**src/rtl/crt1_pkg.sv**
```systemverilog
// Shared constants and types for the crt1 truth-table cell.
package crt1_pkg;

  localparam int unsigned MT_W = 8;
  localparam int unsigned IDX_W = 3;

  localparam logic [MT_W-1:0] CRT1_TT_MAJORITY = 8'hE8;
  localparam logic [MT_W-1:0] CRT1_TT_PARITY   = 8'h96;

  typedef logic [MT_W-1:0] minterm_t;

endpackage

```
**src/rtl/crt1_lut.sv**
```systemverilog
// Combinational minterm decode and truth-table select for {a,b,c}.
module crt1_lut
  import crt1_pkg::*;
#(
  parameter logic [MT_W-1:0] TRUTH_TABLE = CRT1_TT_MAJORITY
) (
  input  logic           a,
  input  logic           b,
  input  logic           c,
  output logic           y_c,
  output logic [MT_W-1:0] minterm_c
);

  logic [IDX_W-1:0] m;

  assign m         = {a, b, c};
  assign minterm_c = minterm_t'(1) << m;
  assign y_c       = TRUTH_TABLE[m];

endmodule

```
**src/rtl/crt1.sv**
```systemverilog
// Registered truth-table cell with one-hot minterm and saturating y-change counter.
module crt1
  import crt1_pkg::*;
#(
  parameter logic [MT_W-1:0] TRUTH_TABLE = CRT1_TT_MAJORITY,
  parameter int              CNT_W       = 8
) (
  input  logic             clk,
  input  logic             rst_n,
  input  logic             a,
  input  logic             b,
  input  logic             c,
  output logic             y,
  output logic [MT_W-1:0]  minterm,
  output logic [CNT_W-1:0] y_toggles
);

  logic     y_c;
  minterm_t minterm_c;

  crt1_lut #(
    .TRUTH_TABLE(TRUTH_TABLE)
  ) u_lut (
    .a        (a),
    .b        (b),
    .c        (c),
    .y_c      (y_c),
    .minterm_c(minterm_c)
  );

  // Counter compares the incoming y against the held one, so the first
  // edge after reset counts a 0->1 change like any other.
  always_ff @(posedge clk or negedge rst_n) begin
    if (!rst_n) begin
      y         <= 1'b0;
      minterm   <= '0;
      y_toggles <= '0;
    end else begin
      y       <= y_c;
      minterm <= minterm_c;
      if ((y_c != y) && (y_toggles != {CNT_W{1'b1}}))
        y_toggles <= y_toggles + CNT_W'(1);
    end
  end

endmodule

```
**config.mk**
```make
export PLATFORM = ihp-sg13g2
export DESIGN_NAME = crt1
export DESIGN_NICKNAME = d
export VERILOG_FILES = /design/src/rtl/crt1_pkg.sv /design/src/rtl/crt1_lut.sv /design/src/rtl/crt1.sv
export SDC_FILE = /design/constraint.sdc
export NUM_CORES = 1
export LEC_CHECK = 0
export BUFFER_PORTS_ARGS = -buffer_cell sg13g2_buf_1
export CAP_MARGIN = 20
export CORE_AREA = 18 18 81 84
export DETAILED_ROUTE_END_ITERATION = 8
export DIE_AREA = 0 0 99 102
export GPL_TIMING_DRIVEN = 0
export PLACE_DENSITY = 0.66
export RECOVER_POWER = 50
export SYNTH_ARGS = -nofsm -noshare
export SYNTH_HDL_FRONTEND = slang
export SYNTH_SLANG_ARGS = --single-unit
```
**constraint.sdc**
```tcl
create_clock -name clk -period 1.1 [get_ports clk]
set_clock_uncertainty 0.15 [all_clocks]
set_input_delay 0.165 -clock clk [delete_from_list [all_inputs] [get_ports clk]]
set_output_delay 0.165 -clock clk [all_outputs]
set_load 0.02 [all_outputs]
```
; ---- Yosys cells after proc, flatten, opt, wreduce, memory -nomap -nowiden
; Memory sizes are Yosys's and may differ from the RTL's.
; Index checks and enable logic that the tools add are counted.
[op_classes]
order_cmp = 1
n_shift = 1
muxes = 1
n_reduce_logical = 1
n_eq_ne = 2
addsub = 1
[ops]
columns = op, count
row1 = $add A8 B1 Y8 const B, 1
row2 = $ne A8 B8 Y1 const B, 1
row3 = $shl A1 B3 Y8 const A, 1
row4 = $lt A3 B4 Y1 const B, 1
row5 = $logic_and A1 B1 Y1, 1
row6 = $mux W1, 1
row7 = $ne A1 B1 Y1, 1
[word_totals]
mem_count = 1
rom_bits = 8
register_bits = 17
out_inout_bits = 17
word_cells = 11
input_bits = 5
[mem_list]
columns = memory, depth, width, read_ports, rd_ports_with_merged_regs, wr, line
row1 = (name not given), 8, 1, 1, 0, 0, crt1_lut.sv:18  ; assign y_c = TRUTH_TABLE[m];

; ---- Depth between registers and ports, before layout
; Gate-level depths: netlist of the first run.
[logic_depth]
ltp_word = 4
mapped_depth = 5
mapped_depth_nobuf = 4

; ---- Hierarchy
; Synthesis of the first run repeated with hierarchy kept, for this count alone.
[unflattened]
hier_cells = 63
area_unflattened_um2 = 1317.3
[modules_own_cells]
columns = mod, area_each_um2, n_inst, seq_area_each_um2, cells_each
row1 = crt1, 1193.9, 1, 832.8, 49
row2 = crt1_lut, 123.4, 1, 0.0, 14

; ---- Least setup slack after synthesis of the first run
; Ideal clock, no wire load.
[synth_timing]
path_type = reg-to-reg
startpoint = reg y
endpoint = reg y_toggles[3]
setup_ps = 123
setup_slack_ps = 31
arrival_time_ps = 796
path_stages_with_launch = 5
path_cell_list = dfrbpq_1 or3_2 buf_2 a21oi_1 mux2_2
[synth_via]
elab_chain_cells = 2
[synth_rtl]
columns = element, line
row1 = "start, declared", crt1.sv:13  ; output logic y,
row2 = "start signal, assigned", crt1.sv:39  ; y <= y_c;
row3 = $ne A1 B1 Y1, crt1.sv:41  ; if ((y_c != y) && (y_toggles != {CNT_W{1'b1}}))
row4 = $logic_and A1 B1 Y1, crt1.sv:41
row5 = "end signal, assigned", crt1.sv:42  ; y_toggles <= y_toggles + CNT_W'(1);
row6 = "end, declared", crt1.sv:15  ; output logic [CNT_W-1:0] y_toggles
; Every way passes these cells.
; A chain may end at the register's enable or synchronous reset.

; ---- Worst setup path after layout of the first run
[layout_timing]
startpoint = in a
endpoint = reg y_toggles[3]
[layout_via]
elab_chain_cells = 4
[layout_rtl]
columns = element, line
row1 = "start, declared", crt1.sv:10  ; input logic a,
row2 = $mem_v2 Z8 W1, --
row3 = $mux W1 (not written as such), crt1_lut.sv:18
row4 = $ne A1 B1 Y1, crt1.sv:41
row5 = $logic_and A1 B1 Y1, crt1.sv:41
; Every way passes these cells. The select of a mux whose other input is x is not followed.

==> results.ini, run 1 <==
[synthesis]
ys_top_cells_by_area=dfrbpq_1 (61%), and3_1 (5.6%), mux2_1 (5.4%)
synth_warnings=1
syn_avg_cell_area_um2=19.93
synth_seq_area_share=0.6145
synth_area_um2=1355
synth_top_flop_cell=dfrbpq_1
synth.top_cell.area_share=0.6145
synth_top_area_cell=dfrbpq_1
synth_fp_nets=73
netlist_instances=68
ys_types=19
ys_seq_elements=17

[layout]
fillCellCount=264
stdcell_count=102
design_area_um2=1628
layout_commonest_cell=buf_1
final_nets=106
final_cell_mix=buf_1 (23), dfrbpq_1 (14), inv_1 (8), buf_2 (8), nand2_1 (8)
drive_gt1_frac=0.1471
multi_input_area_um2=489.9
n_antenna_cell=0
post-route-util=0.4059
syn2layout_area_growth_pct=20.08
register_area_um2=838.3

[worst_setup_path]
path_buf_inv=2
crit_required_ns=1.03
cp_max_fo=7
cp-endpoint=y_toggles[3]
slowest_stage=mux2_2
cp-end-kind=flip-flop
cp_num_cells=6
crit_type=input pin to flip-flop
startpoint=a
worst-r2r-cell-count=4
path_cells=buf_1, a21oi_2, or3_2, buf_2, a21oi_1, mux2_2
max_stage_delay_ns=0.20
rr_endpoint=y_toggles[3]
cp-start-kind=input pin
reg2reg_from=y
crit_arrival_ns=1.00
cpLargestDelayFamily=buffers and inverters
r2r_slack_ns=0.04

[flow_run]
drv_cap=0

[power_and_ir_drop]
switching_share=0.2568
p_sw_uw=443.3
combPwrFrac=0.211
max-vdd-ir-drop_mv=6.043
seqPwrFrac=0.649
clock_power_share=0.140
finalPower_uw=1726
pwr_density_cell_nw_per_um2=1061
intPower_uw=1283
leakage_uw=0.1514

[global_route]
grt-busiest-layer=Metal2
grt_max_degree=9
grt_util_metal4=0
grt_util_metal3=0.04348
track_usage=0.03567
antenna_found_initial=0
grtUsagemetal2=0.1058
grt_pass1_vias=583
grt_pass1_wl_um=3657
grt_remaining_overflow=0

[drt]
routed_wl_um=2280
initialDrtViolationCount=38
post_drt_wl_per_cell_um=22.35
ant_nets=0
avgViaCountPerCell=5.598
wl_metal2_um=1463
wl_metal4_um=21
drt_pre_antenna_iters=4
metal3_length_um=795
drcViolationCount=0
num_vias=571

[run_status]
status=completed

[sta]
tightest_slew_ns=0.2249
setup_viol=0
fmax_ghz=0.9395
grt_setup_unrepaired=no
fin_crit_ns=1.064
slew_headroom=0.9103
post-route-period-util=0.9677
maxSlewViolCount=0
hold_viol=0
fin_ws_ns=0.03558
drv_fanout=0

[hold_path]
min_path_type=input pin to async pin

[clock_network]
cts_max_level=2
numClockSinks=17
ctsLongestPathBuffers=2
clock_latency_ns=0.19
tritoncts=built
cts.reportedPaths.clkPinSlew_ns=0.06
cts_root_buf=buf_2
cts-buffers-inserted=5

[die]
ios=22
initial_core_util=0.3380
core_area_um2=4010
fp.dieW_um=99
die-height_um=102
num_tap_cells=0
num_rows=17
dieArea_um2=10100

[placed_design]
dp.cells=92
placed_area_um2=1530
hpwl_um=1712
portBuffers=21
place_congestion=0.4517
dpl_worst_slack_ns=-0.2342

metrics by stage:
| stage | hold WS [ns] | setup TNS, ns |
|---|---|---|
| 2_1_floorplan | 0.06970 | 0 |
| 3_3_place_gp | 0.1669 | -1.116 |
| 3_5_place_dp | 0.1789 | -1.612 |
| 4_1_cts | 0.02988 | 0 |
| 5_1_grt | 0.01947 | 0 |
| 6_report | 0.02787 | 0 |
power groups by stage:
stage / sequential [uW] / clock (uW) / combinational, uW
6_report: 1120 / 241 / 364
5_1_grt: 1140 / 284 / 406
4_1_cts: 1110 / 252 / 370
3_5_place_dp: 1130 / 0 / 364
3_3_place_gp: 1120 / 0 / 356
2_1_floorplan: 1180 / 0 / 167
synthesized netlist by cell type, types with 2 or more instances:
library cell / n
a21o_1: 2
a21oi_1: 5
a22oi_1: 2
and2_1: 2
and3_1: 6
dfrbpq_1: 17
inv_1: 5
mux2_1: 4
nand2_1: 8
nand3_1: 3
nor2_1: 2
nor3_1: 4
o21ai_1: 2
timing repair:
action | CTS | global route
hold endpoints to repair | 1 | 0
pin swaps | 1 | 0
gates resized for setup | 0 | 5
hold buffers | 1 | 0
setup buffers | 1 | 0
endpoints found under the setup margin | 3 | 4
cell type report:
type / count / area share
timing repair buffer: 26 / 0.1237
buffer: 1 / 0.005574
sequential: 17 / 0.5150
clock buffer: 5 / 0.02787
multi-input combinational: 45 / 0.3010
clock inverter: 3 / 0.01003
inverter: 5 / 0.01672
cell families (layout without fill, tap and decap cells):
kind of cell | Yosys count | in the layout | synth area share
and+or+nand+nor | 27 | 27 | 0.1874
DFF | 17 | 17 | 0.6145
muxes | 5 | 5 | 0.06828
buffers and inverters | 6 | 40 | 0.02678
xor gates and xnor gates | 1 | 1 | 0.01071
AOI/OAI and AO/OA | 12 | 12 | 0.09232
per-layer routing:
metal | part of all wire | up-vias
Metal1 | - | 314
Metal2 | 0.64 | 251
Metal3 | 0.35 | 6
Metal4 | 0.0092 | 0
Metal5 | 0 | -
worst reg2reg max path, stage delays in order (launching register included):
cell,delay (ns)
dfrbpq_1,0.20
or3_2,0.18
buf_2,0.11
a21oi_1,0.12
mux2_2,0.20
sequential cells by signal, indices dropped and copies added (netlist names):
| name | flops |
|---|---|
| y_toggles | 8 |
| minterm | 8 |
| y | 1 |
worst min-delay path by stage:
stage               cells past startpoint         start            to
detailed placement                      2  y_toggles[1]  y_toggles[1]
global placement                        2  y_toggles[1]  y_toggles[1]
CTS                                     1         rst_n    minterm[7]
finish                                  1         rst_n    minterm[7]
floorplan                               1             a    minterm[0]
global route                            1         rst_n    minterm[7]
(Power assumes the default switching activity.)
==> run 2, diff against run 1 <==
--- a/config.mk
+++ b/config.mk
@@ -11,7 +11,7 @@
 export DETAILED_ROUTE_END_ITERATION = 8
 export DIE_AREA = 0 0 99 102
 export GPL_TIMING_DRIVEN = 0
-export PLACE_DENSITY = 0.66
+export PLACE_DENSITY = 0.68
 export RECOVER_POWER = 50
 export SYNTH_ARGS = -nofsm -noshare
 export SYNTH_HDL_FRONTEND = slang
==> constraint.sdc (replaced) <==
create_clock -name clk -period 0.9 [get_ports clk]
set_clock_uncertainty 0.15 [all_clocks]
set_input_delay 0.135 -clock clk [delete_from_list [all_inputs] [get_ports clk]]
set_output_delay 0.135 -clock clk [all_outputs]
set_load 0.02 [all_outputs]
==> results.ini, run 2 (synthesized netlist as in run 1, its figures left out) <==
[run_status]
status=finished, violations left
failed_checks=negative setup slack

[sta]
slew_headroom=0.9102
tightest_slew_ns=0.2252
grt_setup_unrepaired=yes
setup_viol=8
drv_fanout=0
hold_viol=0
maxSlewViolCount=0
hold_ws_ns=0.02193
fin_crit_ns=1.004
final.setup.tns_ns=-0.4430
fmax_ghz=0.9962
fin_ws_ns=-0.1038
post-route-period-util=1.115

[die]
ios=22
num_rows=17
dieArea_um2=10100
die-height_um=102
initial_core_util=0.3380
num_tap_cells=0
fp.dieW_um=99
core_area_um2=4010

[flow_run]
drv_cap=0

[power_and_ir_drop]
leakage_uw=0.1431
finalPower_uw=2545
max-vdd-ir-drop_mv=10.15
pwr_density_cell_nw_per_um2=1303

[drt]
num_vias=623
routed_wl_um=2655
drcViolationCount=0
drt_pre_antenna_iters=3
post_drt_wl_per_cell_um=22.69
initialDrtViolationCount=31
ant_nets=0
avgViaCountPerCell=5.325

[layout]
final_nets=121
reg_top3=minterm x8, y_toggles x8, y x1
final_cell_mix=buf_1 (18), buf_2 (14), dfrbpq_1 (9)
syn2layout_area_growth_pct=44.04
drive_gt1_frac=0.3504
n_antenna_cell=0
layout_commonest_cell=buf_1

[global_route]
grt_remaining_overflow=0
grt_pass1_wl_um=4039
grt_pass1_vias=630
antenna_found_initial=0
track_usage=0.03880
grt_util_metal3=0.04942
grtUsagemetal2=0.1124
grt_max_degree=9
grt-busiest-layer=Metal2
grt_util_metal4=0

[worst_setup_path]
path_cells=buf_1, buf_2, a21oi_2, or3_2, a21oi_1, mux2_1
crit_required_ns=0.82
crit_type=input pin to flip-flop
cp-end-kind=flip-flop
cp-start-kind=input pin
cpLargestDelayFamily=simple AND/OR/NAND/NOR gates
slowest_stage=or3_2
cp_max_fo=8
max_stage_delay_ns=0.26
crit_arrival_ns=0.92
path_buf_inv=2

[clock_network]
cts-buffers-inserted=5
clock_latency_ns=0.19
cts_max_level=2
cts_root_buf=buf_2
tritoncts=built
numClockSinks=17
ctsLongestPathBuffers=2
cts.reportedPaths.clkPinSlew_ns=0.05

[hold_path]
min_path_type=input pin to async pin

[placed_design]
portBuffers=21
hpwl_um=1726
place_congestion=0.4887

run 2: stage by stage:
stage          cell area (um^2)  utilization  setup WS, ns  std cells
2_1_floorplan              1393            -      -0.09042         68
3_3_place_gp               1546       0.3855       -0.3836         89
3_5_place_dp               1568       0.3910       -0.4134         92
4_1_cts                    1796       0.4480      -0.07499        116
5_1_grt                    1952       0.4869       -0.1432        117
6_report                   1952       0.4869       -0.1038        117
run 2: layout make-up:
cell class,count,area [um^2]
clock buffer,5,45.36
fill,233,2058
multi-input combinational,45,511.7
clock inverter,3,16.33
inverter,5,27.22
sequential,17,847.3
timing repair buffer,42,504.4
run 2: timing repair:
| action | 4_1_cts | 5_1_grt |
|---|---|---|
| hold buffers | 5 | 1 |
| gates resized for setup | 9 | 21 |
| setup endpoints to repair | 8 | 17 |
| setup buffers | 12 | 0 |
| pin swaps | 6 | 4 |
| hold endpoints to repair | 4 | 2 |
run 2: path summary, 6_finish.rpt:
check / slack [ns] / end / from / depth (start not counted)
setup / recovery: -0.10 / y_toggles[5] / b / 6
hold / removal: 0.02 / minterm[6] / rst_n / 1
setup reg to reg: -0.10 / y_toggles[5] / y / 3
hold reg to reg: 0.19 / y_toggles[7] / y_toggles[7] / 1
max in group asynchronous: 0.28 / y_toggles[4] / rst_n / 2
min in group clk: 0.02 / minterm[5] / c / 3
run 2: power breakdown:
| group | switching (uW) | internal [uW] |
|---|---|---|
| Sequential | 68.1 | 1270 |
| Clock | 169 | 120 |
| Combinational | 387 | 533 |
| Total | 625 | 1920 |
run 2: worst reg2reg max path, delay by kind of cell, from the launching register on:
family | cells | stage delay [ns]
compound gates | 1 | 0.13
mux | 1 | 0.18
flops | 1 | 0.20
simple gates | 1 | 0.23
run 2: metal layers:
layer   vias to the layer above  wire [um]
Metal5                        -          0
Metal2                      277       1712
Metal1                      346          -
Metal3                        0        943
Metal4                        0          0
==> run 3, diff against run 2 <==
--- a/config.mk
+++ b/config.mk
@@ -5,6 +5,7 @@
 export SDC_FILE = /design/constraint.sdc
 export NUM_CORES = 1
 export LEC_CHECK = 0
+export ABC_AREA = 1
 export BUFFER_PORTS_ARGS = -buffer_cell sg13g2_buf_1
 export CAP_MARGIN = 20
 export CORE_AREA = 18 18 81 84
==> results.ini, run 3 <==
[run_status]
status=finished, violations left
failed_checks=negative setup slack

[worst_setup_path]
reg2reg_from=y_toggles[1]
cpLargestDelayFamily=simple AND/OR/NAND/NOR gates
crit_type=flip-flop to flip-flop
max_stage_delay_ns=0.21
cp-start-kind=flip-flop
rr_endpoint=y_toggles[2]
cp_num_cells=6
path_buf_inv=1
cp-endpoint=y_toggles[2]
r2r_slack_ns=-0.19
crit_arrival_ns=1.02
slowest_stage=nand4_1
worst-r2r-cell-count=6
path_cells=nand2_2, nor3_2, nand4_1, buf_4, nand3_1, nand2_1
startpoint=y_toggles[1]
cp-end-kind=flip-flop
crit_required_ns=0.83
cp_max_fo=6

[synthesis]
ys_top_cells_by_area=dfrbpq_1 (62%), nand2_1 (10%), nand3_1 (5.4%)
synth_top_area_cell=dfrbpq_1
synth_fp_nets=83
ys_types=15
ys_seq_elements=17
synth_top_flop_cell=dfrbpq_1
synth_seq_area_share=0.6169
synth_most_common_cell=nand2_1
synth_warnings=1
syn_avg_cell_area_um2=17.31
synth_area_um2=1350
synth.top_cell.area_share=0.6169
yosys-top-cells-count=nand2_1 (19), dfrbpq_1 (17), inv_1 (9), nand3_1 (8)
netlist_instances=78

[sta]
fmax_ghz=0.9212
hold_viol=0
drv_fanout=0
post-route-period-util=1.206
maxSlewViolCount=0
fin_ws_ns=-0.1855
tightest_slew_ns=0.2155
fin_crit_ns=1.086
grt_setup_unrepaired=yes
hold_ws_ns=0.01246
setup_viol=8
slew_headroom=0.9140

[clock_network]
cts_root_buf=buf_2
ctsLongestPathBuffers=2
numClockSinks=17
clock_latency_ns=0.19
cts_max_level=2
cts.reportedPaths.clkPinSlew_ns=0.06
cts-buffers-inserted=5
tritoncts=built

[global_route]
grt_pass1_wl_um=4248
track_usage=0.04015
grt_pass1_vias=676
antenna_found_initial=0
grt_max_degree=9
grt_remaining_overflow=0

[drt]
avgViaCountPerCell=4.976
num_vias=627
initialDrtViolationCount=21
wl_metal4_um=26
metal3_length_um=1248
ant_nets=0
drcViolationCount=0
wl_metal2_um=1399
drt_pre_antenna_iters=4
routed_wl_um=2674
post_drt_wl_per_cell_um=21.22

[die]
dieArea_um2=10100
num_rows=17
fp.dieW_um=99
num_tap_cells=0
initial_core_util=0.3367
ios=22
core_area_um2=4010
die-height_um=102

[layout]
stdcell_count=126
layout_commonest_cell=buf_1
design_area_um2=1802
syn2layout_area_growth_pct=33.47
final_cell_mix=buf_1 (30), nand2_1 (18), dfrbpq_1 (11)
n_antenna_cell=0
drive_gt1_frac=0.2381
reg_top3=minterm x8, y_toggles x8, y x1
final_nets=130

[placed_design]
dp.cells=102
portBuffers=21
placed_area_um2=1531
place_congestion=0.4911
hpwl_um=1851

[power_and_ir_drop]
pwr_density_cell_nw_per_um2=1168
max-vdd-ir-drop_mv=8.032
leakage_uw=0.1434

[flow_run]
drv_cap=0

[hold_path]
min_path_type=input pin to flip-flop
whs_path_depth=2
hp-start=b

[run 3: cell types whose count changed after synthesis, moves of 3 or more]
cell / previous run / this run
a21oi_1: 5 / 1
inv_1: 5 / 9
nand2_1: 8 / 19
nand2_2: 0 / 3
mux2_1: 4 / 0
xor2_1: 0 / 3
nand3_1: 3 / 8
and3_1: 6 / 0
nor2_1: 2 / 6
[run 3: worst min path at each step]
stage	to	slack [ns]
final	minterm[5]	0.01
after CTS	minterm[5]	0.01
after global placement	y_toggles[3]	0.13
after floorplan	minterm[0]	0.04
after detailed placement	y_toggles[3]	0.15
after global routing	minterm[5]	-0.006
[run 3: final cells by class]
cell class                      instances  area (um^2)
Fill cell                             256         2208
Inverter                                9        52.62
Timing Repair Buffer                   40        364.7
Multi-Input combinational cell         52        479.0
Clock buffer                            5        45.36
Sequential cell                        17        843.7
Clock inverter                          3        16.33
[run 3: metrics by stage]
stage	setup TNS, ns	total power (uW)	setup WS (ns)	utilization
6_report	-1.406	2104	-0.1855	0.4493
5_1_grt	-2.073	2220	-0.2645	0.4493
4_1_cts	-1.032	2043	-0.1412	0.4344
3_5_place_dp	-5.045	1628	-0.4870	0.3819
3_3_place_gp	-3.446	1612	-0.4597	0.3765
2_1_floorplan	-2.164	1502	-0.3183	-
[run 3: routing by layer]
metal	up-vias	share of wire	track usage
Metal5	-	0	0
Metal2	265	0.52	0.09309
Metal3	6	0.47	0.06949
Metal4	0	0.0097	0
Metal1	356	-	-
[run 3: logic make-up (layout without fill, tap and decap cells)]
family          count (synthesis)  count (layout)  share of synthesized area
compound gates                  3               3                    0.02419
xor+xnor                        4               4                    0.04301
buf+inv                         9              57                    0.03629
flops                          17              17                     0.6169
simple gates                   45              45                     0.2796
[run 3: where the power goes]
group	internal (uW)	switching [uW]
clock	120	179
sequential	1180	54.2
combinational	287	282
[run 3: what timing repair did]
item                                    in CTS  in global routing
hold buffers                                 1                  0
pin swaps                                   10                  6
endpoints found under the setup margin       8                 22
setup buffers                               13                  2
hold endpoints to repair                     4                  0
resized for setup                           10                 10
